===== src/rtl/keyact_pkg.sv =====
// ----------------------------------------------------------------------------
// keyact_pkg
// Shared definitions for the keyboard-to-game-action block:
//   - PS/2 set-2 scan codes of the keys the game reacts to
//   - key1 state enum, held-key snapshot struct, action-pulse struct
//   - decode helpers mapping a scan code to its action / repeat class
// ----------------------------------------------------------------------------
package keyact_pkg;

    localparam logic [7:0] KC_UP    = 8'h75;
    localparam logic [7:0] KC_DOWN  = 8'h72;
    localparam logic [7:0] KC_LEFT  = 8'h6B;
    localparam logic [7:0] KC_RIGHT = 8'h74;
    localparam logic [7:0] KC_ROT   = 8'h12;
    localparam logic [7:0] KC_LROT  = 8'h1A;
    localparam logic [7:0] KC_RROT  = 8'h22;
    localparam logic [7:0] KC_ENTER = 8'h5A;
    localparam logic [7:0] KC_NONE  = 8'hF0;

    // Cycles after reset during which snapshot edges are ignored: covers the
    // synchroniser/acceptance pipeline so a key held through reset cannot
    // masquerade as a fresh press.
    localparam logic [2:0] FLUSH_CYC = 3'd5;

    typedef enum logic [1:0] {
        IDLE,
        LATCHED,
        DAS,
        REPEAT
    } key1_state_e;

    typedef struct packed {
        logic       on;
        logic [7:0] code;
    } key_snap_t;

    localparam key_snap_t SNAP_EMPTY = '{on: 1'b0, code: KC_NONE};

    typedef struct packed {
        logic mv_left;
        logic mv_right;
        logic mv_down;
        logic hard_drop;
        logic rot_cw;
        logic rot_ccw;
        logic start;
    } act_t;

    localparam act_t ACT_NONE       = '0;
    localparam act_t ACT_START_ONLY = '{start: 1'b1, default: 1'b0};

    function automatic act_t decode_key(input logic [7:0] code);
        act_t a;
        a = ACT_NONE;
        case (code)
            KC_LEFT:          a.mv_left   = 1'b1;
            KC_RIGHT:         a.mv_right  = 1'b1;
            KC_DOWN:          a.mv_down   = 1'b1;
            KC_UP:            a.hard_drop = 1'b1;
            KC_ROT, KC_RROT:  a.rot_cw    = 1'b1;
            KC_LROT:          a.rot_ccw   = 1'b1;
            KC_ENTER:         a.start     = 1'b1;
            default:          a = ACT_NONE;
        endcase
        return a;
    endfunction

    function automatic logic is_repeatable(input logic [7:0] code);
        return (code == KC_LEFT) || (code == KC_RIGHT) || (code == KC_DOWN);
    endfunction

endpackage


===== src/rtl/key_sync.sv =====
// ----------------------------------------------------------------------------
// key_sync
// Brings a multi-bit asynchronous key snapshot into the clk domain. Two flops
// synchronise, a third holds the previous synchronised word, and the accepted
// snapshot only updates when two consecutive synchronised words agree, so a
// word caught mid-change (torn code/on bits) never reaches the decoder.
//
// Ports:
//   clk    in  1   system clock
//   rst    in  1   synchronous active-high reset
//   d_i    in  W   asynchronous snapshot
//   acc_o  out W   accepted (stable) snapshot
// ----------------------------------------------------------------------------
module key_sync #(
    parameter int           W       = 9,
    parameter logic [W-1:0] RST_VAL = '0
) (
    input  logic         clk,
    input  logic         rst,
    input  logic [W-1:0] d_i,
    output logic [W-1:0] acc_o
);

    logic [W-1:0] s1_q, s2_q, s3_q;
    logic [W-1:0] acc_q, acc_d;

    always_comb begin
        acc_d = (s2_q == s3_q) ? s2_q : acc_q;
    end

    // NOTE: non-blocking assignments let every flop sample the pre-edge value
    // of its neighbour; blocking here would collapse the chain into one flop.
    always_ff @(posedge clk) begin
        if (rst) begin
            s1_q  <= RST_VAL;
            s2_q  <= RST_VAL;
            s3_q  <= RST_VAL;
            acc_q <= RST_VAL;
        end else begin
            s1_q  <= d_i;
            s2_q  <= s1_q;
            s3_q  <= s2_q;
            acc_q <= acc_d;
        end
    end

    assign acc_o = acc_q;

endmodule


===== src/rtl/key_action_gen.sv =====
// ----------------------------------------------------------------------------
// key_action_gen
// Turns the two-slot held-key state of the PS/2 decoder into single-cycle
// game-action pulses. Slot 1 drives a small FSM (one pulse per press, plus
// delayed auto-shift for movement keys); slot 2 is edge-detect only.
// Latency from a stable input change to its pulse is 4 clock edges.
//
// Build option: define KEYACT_AUTOREPEAT_EN to enable DAS/ARR auto-repeat of
// the movement keys; without it every mapped key pulses once per press.
//
// Ports:
//   clk        in  1  system clock
//   rst        in  1  synchronous active-high reset
//   pause      in  1  suppresses all pulses except start_p
//   key1_on    in  1  slot-1 key held (async)
//   key1_code  in  8  slot-1 scan code, F0 when empty (async)
//   key2_on    in  1  slot-2 key held (async)
//   key2_code  in  8  slot-2 scan code (async)
//   mv_left, mv_right, mv_down, hard_drop, rot_cw, rot_ccw, start_p
//              out 1  registered one-cycle action pulses
// ----------------------------------------------------------------------------
module key_action_gen
    import keyact_pkg::*;
#(
    parameter int DAS_CYC = 8000000,
    parameter int ARR_CYC = 2500000,
    parameter int CNT_W   = 24
) (
    input  logic       clk,
    input  logic       rst,
    input  logic       pause,
    input  logic       key1_on,
    input  logic [7:0] key1_code,
    input  logic       key2_on,
    input  logic [7:0] key2_code,
    output logic       mv_left,
    output logic       mv_right,
    output logic       mv_down,
    output logic       hard_drop,
    output logic       rot_cw,
    output logic       rot_ccw,
    output logic       start_p
);

    if (CNT_W < 1 || DAS_CYC < 1 || ARR_CYC < 1 ||
        longint'(DAS_CYC) > (longint'(1) << CNT_W) ||
        longint'(ARR_CYC) > (longint'(1) << CNT_W)) begin : g_bad_cfg
        $error("key_action_gen: DAS_CYC/ARR_CYC must be >= 1 and fit in CNT_W bits");
    end

    key_snap_t   acc1, acc2;
    key_snap_t   prev1_q, prev2_q;
    logic [2:0]  flush_q;
    logic        settled;
    logic        press1, rel1, press2;
    key1_state_e state_q, state_d;
    act_t        act1, act2, act_d, act_q;

    key_sync #(.W(9), .RST_VAL(SNAP_EMPTY)) u_sync1 (
        .clk   (clk),
        .rst   (rst),
        .d_i   ({key1_on, key1_code}),
        .acc_o (acc1)
    );

    key_sync #(.W(9), .RST_VAL(SNAP_EMPTY)) u_sync2 (
        .clk   (clk),
        .rst   (rst),
        .d_i   ({key2_on, key2_code}),
        .acc_o (acc2)
    );

    // A code change while held counts as a press of the new key.
    assign settled = (flush_q == '0);
    assign press1  = settled && acc1.on && (!prev1_q.on || acc1.code != prev1_q.code);
    assign rel1    = settled && prev1_q.on && !acc1.on;
    assign press2  = settled && acc2.on && (!prev2_q.on || acc2.code != prev2_q.code);

`ifdef KEYACT_AUTOREPEAT_EN
    localparam logic [CNT_W-1:0] DAS_LOAD = CNT_W'(DAS_CYC - 1);
    localparam logic [CNT_W-1:0] ARR_LOAD = CNT_W'(ARR_CYC - 1);

    logic [CNT_W-1:0] cnt_q, cnt_d;
`endif

    // NOTE: every variable gets a default before any branch so no path
    // leaves it unassigned, which would infer a latch.
    always_comb begin
        state_d = state_q;
        act1    = ACT_NONE;
`ifdef KEYACT_AUTOREPEAT_EN
        cnt_d   = cnt_q;
`endif
        if (rel1) begin
            // Release wins over a repeat that is due in the same cycle.
            state_d = IDLE;
        end else if (press1) begin
            act1 = decode_key(acc1.code);
            if (act1 == ACT_NONE) begin
                state_d = IDLE;
`ifdef KEYACT_AUTOREPEAT_EN
            end else if (is_repeatable(acc1.code)) begin
                state_d = DAS;
                cnt_d   = DAS_LOAD;
`endif
            end else begin
                state_d = LATCHED;
            end
`ifdef KEYACT_AUTOREPEAT_EN
        end else if (state_q == DAS || state_q == REPEAT) begin
            if (cnt_q == '0) begin
                act1    = decode_key(acc1.code);
                cnt_d   = ARR_LOAD;
                state_d = REPEAT;
            end else begin
                cnt_d = cnt_q - CNT_W'(1);
            end
`endif
        end
        if (pause) begin
            state_d = IDLE;
        end
    end

    always_comb begin
        act2  = press2 ? decode_key(acc2.code) : ACT_NONE;
        act_d = act1 | act2;
        // Start stays live while paused so Enter can resume the game.
        if (pause) begin
            act_d = act_d & ACT_START_ONLY;
        end
    end

    always_ff @(posedge clk) begin
        if (rst) begin
            state_q <= IDLE;
            act_q   <= ACT_NONE;
            prev1_q <= SNAP_EMPTY;
            prev2_q <= SNAP_EMPTY;
            flush_q <= FLUSH_CYC;
        end else begin
            state_q <= state_d;
            act_q   <= act_d;
            prev1_q <= acc1;
            prev2_q <= acc2;
            if (flush_q != '0) begin
                flush_q <= flush_q - 3'd1;
            end
        end
    end

`ifdef KEYACT_AUTOREPEAT_EN
    always_ff @(posedge clk) begin
        if (rst) begin
            cnt_q <= '0;
        end else begin
            cnt_q <= cnt_d;
        end
    end
`endif

    assign mv_left   = act_q.mv_left;
    assign mv_right  = act_q.mv_right;
    assign mv_down   = act_q.mv_down;
    assign hard_drop = act_q.hard_drop;
    assign rot_cw    = act_q.rot_cw;
    assign rot_ccw   = act_q.rot_ccw;
    assign start_p   = act_q.start;

endmodule


===== config.mk =====
export PLATFORM = ihp-sg13g2
export DESIGN_NAME = key_action_gen
export DESIGN_NICKNAME = d
export VERILOG_FILES = /design/src/rtl/keyact_pkg.sv /design/src/rtl/key_sync.sv /design/src/rtl/key_action_gen.sv
export SDC_FILE = /design/constraint.sdc
export NUM_CORES = 1
export LEC_CHECK = 0
export BUFFER_PORTS_ARGS = -buffer_cell sg13g2_buf_2
export CAP_MARGIN = 20
export CORE_ASPECT_RATIO = 0.9
export CORE_UTILIZATION = 25
export DETAILED_ROUTE_END_ITERATION = 10
export SLEW_MARGIN = 20
export SYNTH_ARGS = -nofsm -noshare
export SYNTH_HDL_FRONTEND = slang
export SYNTH_SLANG_ARGS = --single-unit
export TNS_END_PERCENT = 1

===== constraint.sdc =====
create_clock -name clk -period 1.9 [get_ports clk]
set_clock_uncertainty 0.1 [all_clocks]
set_input_delay 0.19 -clock clk [delete_from_list [all_inputs] [get_ports clk]]
set_output_delay 0.19 -clock clk [all_outputs]
set_load 0.02 [all_outputs]

==> run metrics, run 1 <==
Final Slew Violations 0; GP Congestion around 0.48; antenna viol nets, final 0; commonest cells after routing, fill and taps aside dfrbpq_1 (100), tiehi (100), nor2b_1 (40); Avg Cell Area, Syn 22.8 um^2; die outline height 197 um; Well-Tap Cells 0; crit path DAT 1.44 ns; initial antenna violation count 0; max-slew headroom at the worst pin between 80% and 90%; worst skew pair latency about 0.30 ns; crit path capture type flop; Hold Worst Slack 0.0404 ns; fraction of layout cells with a size suffix above 1 under 10%; Die Area approximately 42000 um^2; Tmin final 1.37 ns; pins over their fanout limit 1; area grow syn2layout 28.5%; Cells after Synth approximately 320; Worst-Margin Slew 0.334 ns; CP dominant cell by count nand4_1; number of global-route vias before repair between 2k and 3k; power density of the placed cells ~530 nW/um^2; Static Leak 1250 nW; synth warn 1; Worst EP required 1.97 ns; failing checks fanout limit; Critical Path Fanout Max 7; maximum clock frequency 0.732 GHz; via count about 2.4k; number of DRC markers in iteration 0 83; Die W 215 um; post_cts resized 0; starting density of the core between 20% and 30%; area leader, netlist dfrbpq_1; Clock H-tree levels 4; synth top area cells dfrbpq_1 (67%), xor2_1 (5.6%), nor2b_1 (5.0%); Setup violations, final 0; Detail Placement HPWL ~7300 um; root buffer cell buf_8; largest net degree at the start of global routing 17; peak supply drop 4.38 mV; period utilization between 70 and 80%; drc violations 0; DRT Pass-1 Iters 4; gr usage total around 3.3%; clock sinks 100; CTS clock-pin slew for the worst setup and hold paths 0.03 ns; fin nets 505; port bufs 27; maxcap violations 0; ANT cells 0; crit path kind reg -> reg; crit-path cells xor2_1 > nor4_1 > nand4_1 > nand4_1 > o21ai_1; global-route wire length before repair about 16000 um; Hold Crit Class in -> reg; CTS tree done; Overflow after GRT 0; Routed WL 9630 um; clock buffer depth 2; Core Rows 42; sequential share of the synthesized area 67.5%; Hold Vio Cnt, Final 0; num ports 28; Setup crit start kind flop; post-synth top area share between 60% and 70%; mapped cell area 7260 um^2; Netlist cell types 24; Reg area 4900 um^2; RSZ-0062 raised after global routing no; crit-path max cell delay roughly 0.35 ns; Crit-path slowest cell nand4_1; area occupied by multi-input gates 2200 um^2; DR WL/cell 19.5 um; status finished with violations; Filler Cell Count 1806; setup TNS 0 ns; CORE AREA about 28000 um^2; Via density 4.89; flop and latch count out of synthesis 100; total CTS buffers 17
layer usage:
layer,GRT usage (%),vias up,wire length [um]
Metal5,0,-,0
Metal2,7.83,995,5060
Metal4,0,0,152
Metal1,-,1384,-
Metal3,5.64,37,4420
flip-flops by register name (all words and copies together) (netlist names), 3 cells and up:
register and cells:
u_sync1.s2_q 9, u_sync1.s3_q 9, u_sync2.acc_o 9, flush_q 3, u_sync1.s1_q 9, prev2_q 9
u_sync2.s3_q 9, u_sync2.s1_q 9, prev1_q 9, u_sync1.acc_o 9, u_sync2.s2_q 9
per-stage QoR:
step | utilization, % | setup slack [ns] | instance area [um^2] | cells | total power (W)
2_1_floorplan | - | 0.743 | 7980 | 418 | 0.00299
3_3_place_gp | 28.9 | 0.491 | 8220 | 447 | 0.00302
3_5_place_dp | 28.9 | 0.441 | 8220 | 447 | 0.00303
4_1_cts | 32.8 | 0.530 | 9330 | 494 | 0.00496
5_1_grt | 32.8 | 0.389 | 9330 | 494 | 0.00507
6_report | 32.8 | 0.533 | 9330 | 494 | 0.00491
where the power goes:
part / internal (W) / switching, W
Sequential: 0.00282 / 0.0000242
Clock: 0.00128 / 0.000603
Combinational: 0.000103 / 0.0000821
Total: 0.00420 / 0.000710
worst max-delay path: cells and delay by family (launching register included):
kind            cells  cell delay [ns]
simple gates        3             0.69
flops               1             0.25
xor+xnor            1             0.13
compound gates      1             0.07
logic make-up (layout without fill, tap and decap cells):
logic type	count (synthesis)	count (layout)	synth area share, %
AO/OA/AOI/OAI	10	10	1.35
multiplexers	18	18	4.50
other	1	100	0.100
buffers and inverters	22	98	2.17
flip-flops	100	100	67.5
XOR/XNOR	36	36	7.20
AND/OR/NAND/NOR	132	132	17.2
worst paths after layout:
path / start / end / slack [ns] / cells past startpoint
worst min register to register: u_sync2.s1_q[8] / u_sync2.s2_q[8] / 0.16 / 1
worst max-delay path: u_sync1.acc_o[5] / mv_right / 0.53 / 5
worst min-delay path: rst / prev2_q[7] / 0.04 / 2
worst max register to register: u_sync1.acc_o[5] / mv_right / 0.53 / 5
cell usage after synthesis:
master,instances
a21o_1,2
a21oi_1,1
and2_1,2
and3_1,1
and4_1,3
buf_1,11
buf_8,1
dfrbpq_1,100
inv_1,10
mux2_1,18
nand2_1,5
nand2b_1,4
nand3_1,3
nand4_1,15
nor2_1,10
nor2b_1,40
nor3_1,8
nor4_1,10
nor4_2,1
o21ai_1,7
or2_1,30
tiehi,1
xnor2_1,8
xor2_1,28
layout make-up:
cell class | instances | area share (%)
Sequential cell | 100 | 52.5
Clock buffer | 17 | 8.03
Timing Repair Buffer | 59 | 6.88
Inverter | 10 | 0.583
Multi-Input combinational cell | 196 | 23.5
Clock inverter | 12 | 0.700
Tie cell | 100 | 7.78
repair_timing:
item                      in CTS  in global routing
setup buffers                  0                  0
hold endpoints to repair      18                  0
hold buffers                  18                  0
(Power assumes the default switching activity.)
==> inputs of run 2 (changes only) <==
clock period = 1.2 ns   (was 1.9 ns; I/O delays follow)
==> run 2 against run 1 <==
  * Cell count up 3.8%
  * Sequential power rose by 58%
  * Final area up 2.9%
  * Combinational power grew 76%
  * Register-to-register slack worse by 0.54 ns
  * The flow finishes with violations (fanout limit, setup timing)
  * Non-clock buffer count rose by 19
  * Sequential share of layout area shrank 1.4 points
  * Setup slack got worse by 0.54 ns
  * Power up 59%
  * Clock power grew 59%
==> run metrics, run 2 (synthesis gave the netlist of run 1 again) <==
status finished with violations; failing checks fanout limit, setup timing; internal power 0.00667 W (+59%); reg2reg start u_sync1.acc_o[5]; crit path capture type flop; Final Slew Violations 0 (unchanged); GRT Metal2 Usage 7.91% (+0.083 points); CORE AREA 28400 um^2 (unchanged); Die Area 42200 um^2 (unchanged); DR WL/cell 19.0 um (-2.6%); Critical Path Fanout Max 4 (-3); crit path DAT 1.27 ns (-0.17 ns); crit path kind reg -> reg; num ports 28 (unchanged); Setup violations, final 1 (+1); hold_sp pause; Setup crit start kind flop; min setup slack post-route -0.00369 ns (-0.537 ns); Routed WL 9740 um (+1.1%); CTS clock-pin slew for the worst setup and hold paths 0.03 ns (about the same); Worst-Margin Slew 0.201 ns (-0.134 ns); grt Metal4 use 0% (unchanged); initial antenna violation count 0 (unchanged); grt Metal3 use 5.95% (+0.30 points); gr usage total 3.43% (+0.10 points); Setup crit start u_sync1.acc_o[5]; Pwr Total 0.00781 W (+59%); port bufs 27 (unchanged); worst skew pair latency 0.30 ns (about the same); starting density of the core 25.5% (unchanged); dpl cells 462 (+3.4%); fraction of layout cells with a size suffix above 1 13.1% (+3.7 points); sw power 0.00113 W (+60%); final instance area 9600 um^2 (+2.9%); Well-Tap Cells 0 (unchanged); Worst EP required 1.26 ns (-0.71 ns); commonest cells after routing, fill and taps aside tiehi (100), dfrbpq_1 (98), nor2b_1 (38); sequential power share 57.7% (-0.2 points); Static Leak 1240 nW (-1.0%); maximum clock frequency 0.831 GHz (+14%); Overflow after GRT 0 (unchanged); DRT Pass-1 Iters 4 (unchanged); Hold Crit Class in -> reg; root buffer cell buf_8; GRT Max-Usage Layer Metal2; number of DRC markers in iteration 0 41 (-51%); maxcap violations 0 (unchanged); Net Sw Frac 14.5% (+0.076 points); Tmin final 1.20 ns (-0.163 ns); Clock H-tree levels 4 (unchanged); clock group share of total power 38.2% (about the same); Detail Placement HPWL 7440 um (+2.0%); CTS tree done; pre-CTS WS -0.0450 ns (-0.486 ns); total CTS buffers 17 (unchanged); number of global-route vias before repair 2786 (+8.1%); clock buffer depth 2 (unchanged); Hold Vio Cnt, Final 0 (unchanged); Post-DP Area 8350 um^2 (+1.5%); antenna viol nets, final 0 (unchanged); area grow syn2layout 32.3%; GP Congestion 0.483 (+0.17%); die outline height 197 um (unchanged); peak supply drop 7.69 mV (+76%); clock sinks 100 (unchanged); combinational group share of total power 4.2% (+0.4 points); Core Rows 42 (unchanged); count of non-filler cells in the finished layout 513 (+3.8%); pins over their fanout limit 1 (unchanged); most common cell after layout, fill and taps aside tiehi; fin nets 524 (+3.8%); drc violations 0 (unchanged); Via density 4.87 (-0.36%); largest net degree at the start of global routing 17 (unchanged); ANT cells 0 (unchanged); Die W 215 um (unchanged); max-slew headroom at the worst pin 92.0% (+5.3 points); setup TNS -0.00369 ns (-0.00369 ns); RSZ-0062 raised after global routing yes; via count 2500 (+3.5%); global-route wire length before repair 16500 um (+4.8%); power density of the placed cells 813 nW/um^2 (+54%); period utilization 100% (+28 points)
[run 2: changes by cell type in the layout (fill, tap and decap cells not counted), sizes merged]
cell	before	now
dlygate4sd3	18	19
buf	58	76
[run 2: per-layer routing]
layer,vias up,wire [um]
Metal1,1420,-
Metal2,1044,5100
Metal3,36,4500
Metal4,0,146
Metal5,-,0
[run 2: per-stage QoR]
stage | utilization [%] | hold slack, ns
after floorplan | - | 0.110
after global placement | 29.4 | 0.150
after detailed placement | 29.4 | 0.150
after CTS | 33.4 | 0.0211
after global routing | 33.8 | 0.0327
final | 33.8 | 0.0333
[run 2: worst max-delay path: stages (launching register included)]
cell and delay [ns]:
dfrbpq_2 0.20, nor2b_2 0.11, nand4_1 0.19, nor4_2 0.17, buf_1 0.11, nand4_1 0.12, o21ai_1 0.06
[run 2: timing repair]
action                     in CTS  in global routing
setup buffers                   0                  3
hold endpoints to repair       21                  0
hold buffers                   19                  0
setup endpoints to repair       3                 24
gates resized for setup         2                 16
pin swaps                       3                 10
[run 2: layout make-up]
cell class	instances	area, um^2
Tie cell	100	726
Fill cell	1790	18800
Clock buffer	17	749
Clock inverter	12	65.3
Inverter	10	54.4
Timing Repair Buffer	78	811
Sequential cell	100	4900
Multi-Input combinational cell	196	2290
[run 2: power by group through the flow]
stage	registers, W	logic, W	clock network, W
after global routing	0.00451	0.000361	0.00318
after CTS	0.00450	0.000310	0.00305
after global placement	0.00454	0.000267	0
after detailed placement	0.00454	0.000271	0
final	0.00450	0.000325	0.00298
after floorplan	0.00453	0.000201	0
[run 2: final timing paths]
check                                       end  slack, ns  depth (start not counted)
worst max-delay path                  hard_drop     -0.004                          6
worst min-delay path                    mv_down       0.03                          5
worst max register to register        hard_drop     -0.004                          6
worst min register to register  u_sync1.s2_q[8]       0.16                          1
==> inputs of run 3 (changes only) <==
CELL_PAD_IN_SITES_DETAIL_PLACEMENT = 0   (was unset)
CELL_PAD_IN_SITES_GLOBAL_PLACEMENT = 1   (was unset)
PLACE_DENSITY_LB_ADDON = 0.1   (was unset)
RECOVER_POWER = 100   (was unset)
==> run 3 against run 2 <==
  * The run ends with fanout limit unresolved
  * Worst hold slack improved by 0.013 ns
  * Final area is 0.55% higher
  * First-iteration DRC count rose by 76%
  * Via count is 1.1% lower
  * Fmax grew 3.7%
  * Register-to-register slack better by 0.04 ns
  * Critical endpoint is now mv_right
==> run metrics, run 3 (synthesis gave the netlist of run 1 again) <==
status finished with violations; failing checks fanout limit; largest net degree at the start of global routing 17 (unchanged); via count 2473 (-1.1%); GP Congestion 0.470 (-2.7%); CORE AREA 28400 um^2 (unchanged); count of non-filler cells in the finished layout 516 (+0.58%); buffers and inverters on the worst path 0 (-1); Tmin final 1.16 ns (-0.0426 ns); number of DRC markers in iteration 0 72 (+76%); maxcap violations 0 (unchanged); final instance area 9650 um^2 (+0.55%); crit-path max cell delay 0.22 ns (+0.02 ns); pins over their fanout limit 1 (unchanged); Setup crit start kind flop; post-layout util 34.0% (+0.19 points); crit path kind reg -> reg; WL Metal3 5310 um (+18%); Via density 4.79 (-1.7%); area grow syn2layout 33.0%; total CTS buffers 17 (unchanged); Setup Buffers After CTS 0 (unchanged); DRT Pass-1 Iters 4 (unchanged); CP dominant cell by count nand4_1; clock sinks 100 (unchanged); die outline height 197 um (unchanged); starting density of the core 25.5% (unchanged); Die W 215 um (unchanged); DR WL/cell 21.0 um (+11%); maximum clock frequency 0.861 GHz (+3.7%); CP delay by family, top simple AND/OR/NAND/NOR gates; clock buffer depth 2 (unchanged); Worst EP required 1.27 ns (about the same); number of global-route vias before repair 2702 (-3.0%); crit path capture type flop; drc violations 0 (unchanged); Routed WL 10800 um (+11%); Overflow after GRT 0 (unchanged); max-slew headroom at the worst pin 91.6% (-0.35 points); Hold Vio Cnt, Final 0 (unchanged); worst skew pair latency 0.30 ns (about the same); crit path DAT 1.23 ns (-0.04 ns); Final Slew Violations 0 (unchanged); Hold Worst Slack 0.0465 ns (+0.0131 ns); Hold Crit Class in -> reg; Metal2 wire length 5380 um (+5.6%); antenna viol nets, final 0 (unchanged); fraction of layout cells with a size suffix above 1 11.8% (-1.2 points); most common cell after layout, fill and taps aside tiehi; Static Leak 1230 nW (-0.73%); dpl cells 468 (+1.3%); WL Metal4 140 um (-4.1%); Worst-Margin Slew 0.210 ns (+0.00883 ns); power density of the placed cells 817 nW/um^2 (+0.50%); Post-DP Area 8420 um^2 (+0.80%); crit-path cells nor2b_1 > nand4_1 > nor4_2 > nand4_1 > o21ai_1; port bufs 27 (unchanged); CTS clock-pin slew for the worst setup and hold paths 0.03 ns (about the same); Die Area 42200 um^2 (unchanged); fin nets 527 (+0.57%); Critical Path Fanout Max 4 (unchanged); Well-Tap Cells 0 (unchanged); Detail Placement HPWL 8150 um (+9.5%); global-route wire length before repair 17400 um (+5.5%); Crit-path slowest cell nand4_1; CTS tree done; peak supply drop 9.61 mV (+25%); gr usage total 3.73% (+0.30 points); commonest cells after routing, fill and taps aside tiehi (100), dfrbpq_1 (96), nor2b_1 (39); root buffer cell buf_8; num ports 28 (unchanged); ANT cells 0 (unchanged); Core Rows 42 (unchanged); Setup violations, final 0 (-1); initial antenna violation count 0 (unchanged); Clock H-tree levels 4 (unchanged); period utilization 96.8% (-3.5 points); Pwr Total 0.00789 W (+1.1%); RSZ-0062 raised after global routing yes
run 3: through the flow:
step | setup TNS [ns] | worst slack [ns]
3_3_place_gp | -0.208 | -0.0350
6_report | 0 | 0.0389
5_1_grt | -0.115 | -0.0293
2_1_floorplan | 0 | 0.0731
3_5_place_dp | -0.305 | -0.0514
4_1_cts | 0 | 0.000654
run 3: cell type report:
type | count | area [um^2]
Sequential cell | 100 | 4910
Clock buffer | 17 | 749
Clock inverter | 12 | 65.3
Multi-Input combinational cell | 196 | 2300
Tie cell | 100 | 726
Inverter | 10 | 54.4
Timing Repair Buffer | 81 | 855
Fill cell | 1823 | 18800
run 3: what timing repair did:
item,in CTS,in global routing
hold buffers,19,0
hold endpoints to repair,19,0
pin swaps,1,8
setup endpoints to repair,12,25
gates resized for setup,3,18
run 3: metal layers:
metal / global-route usage, % / vias to the layer above / share of wire (%)
Metal1: - / 1428 / -
Metal2: 8.27 / 1022 / 50
Metal3: 6.73 / 23 / 49
Metal4: 0 / 0 / 1.3
Metal5: 0 / - / 0
run 3: worst paths after layout:
kind	startpoint	end	slack [ns]	cells past startpoint
setup / recovery	u_sync1.acc_o[5]	mv_right	0.04	5
hold / removal	pause	mv_down	0.05	5
setup reg to reg	u_sync1.acc_o[5]	mv_right	0.04	5
hold reg to reg	u_sync1.s1_q[3]	u_sync1.s2_q[3]	0.16	1
run 3: power breakdown:
group	internal (W)	total, W	switching, W
clock network	0.00203	0.00305	0.00102
logic	0.000187	0.000338	0.000151
registers	0.00447	0.00450	0.0000347
run 3: worst register-to-register path, stage delays in order, from the launching register on:
cell      delay, ns
dfrbpq_2       0.20
nor2b_1        0.10
nand4_1        0.22
nor4_2         0.19
nand4_1        0.16
o21ai_1        0.07
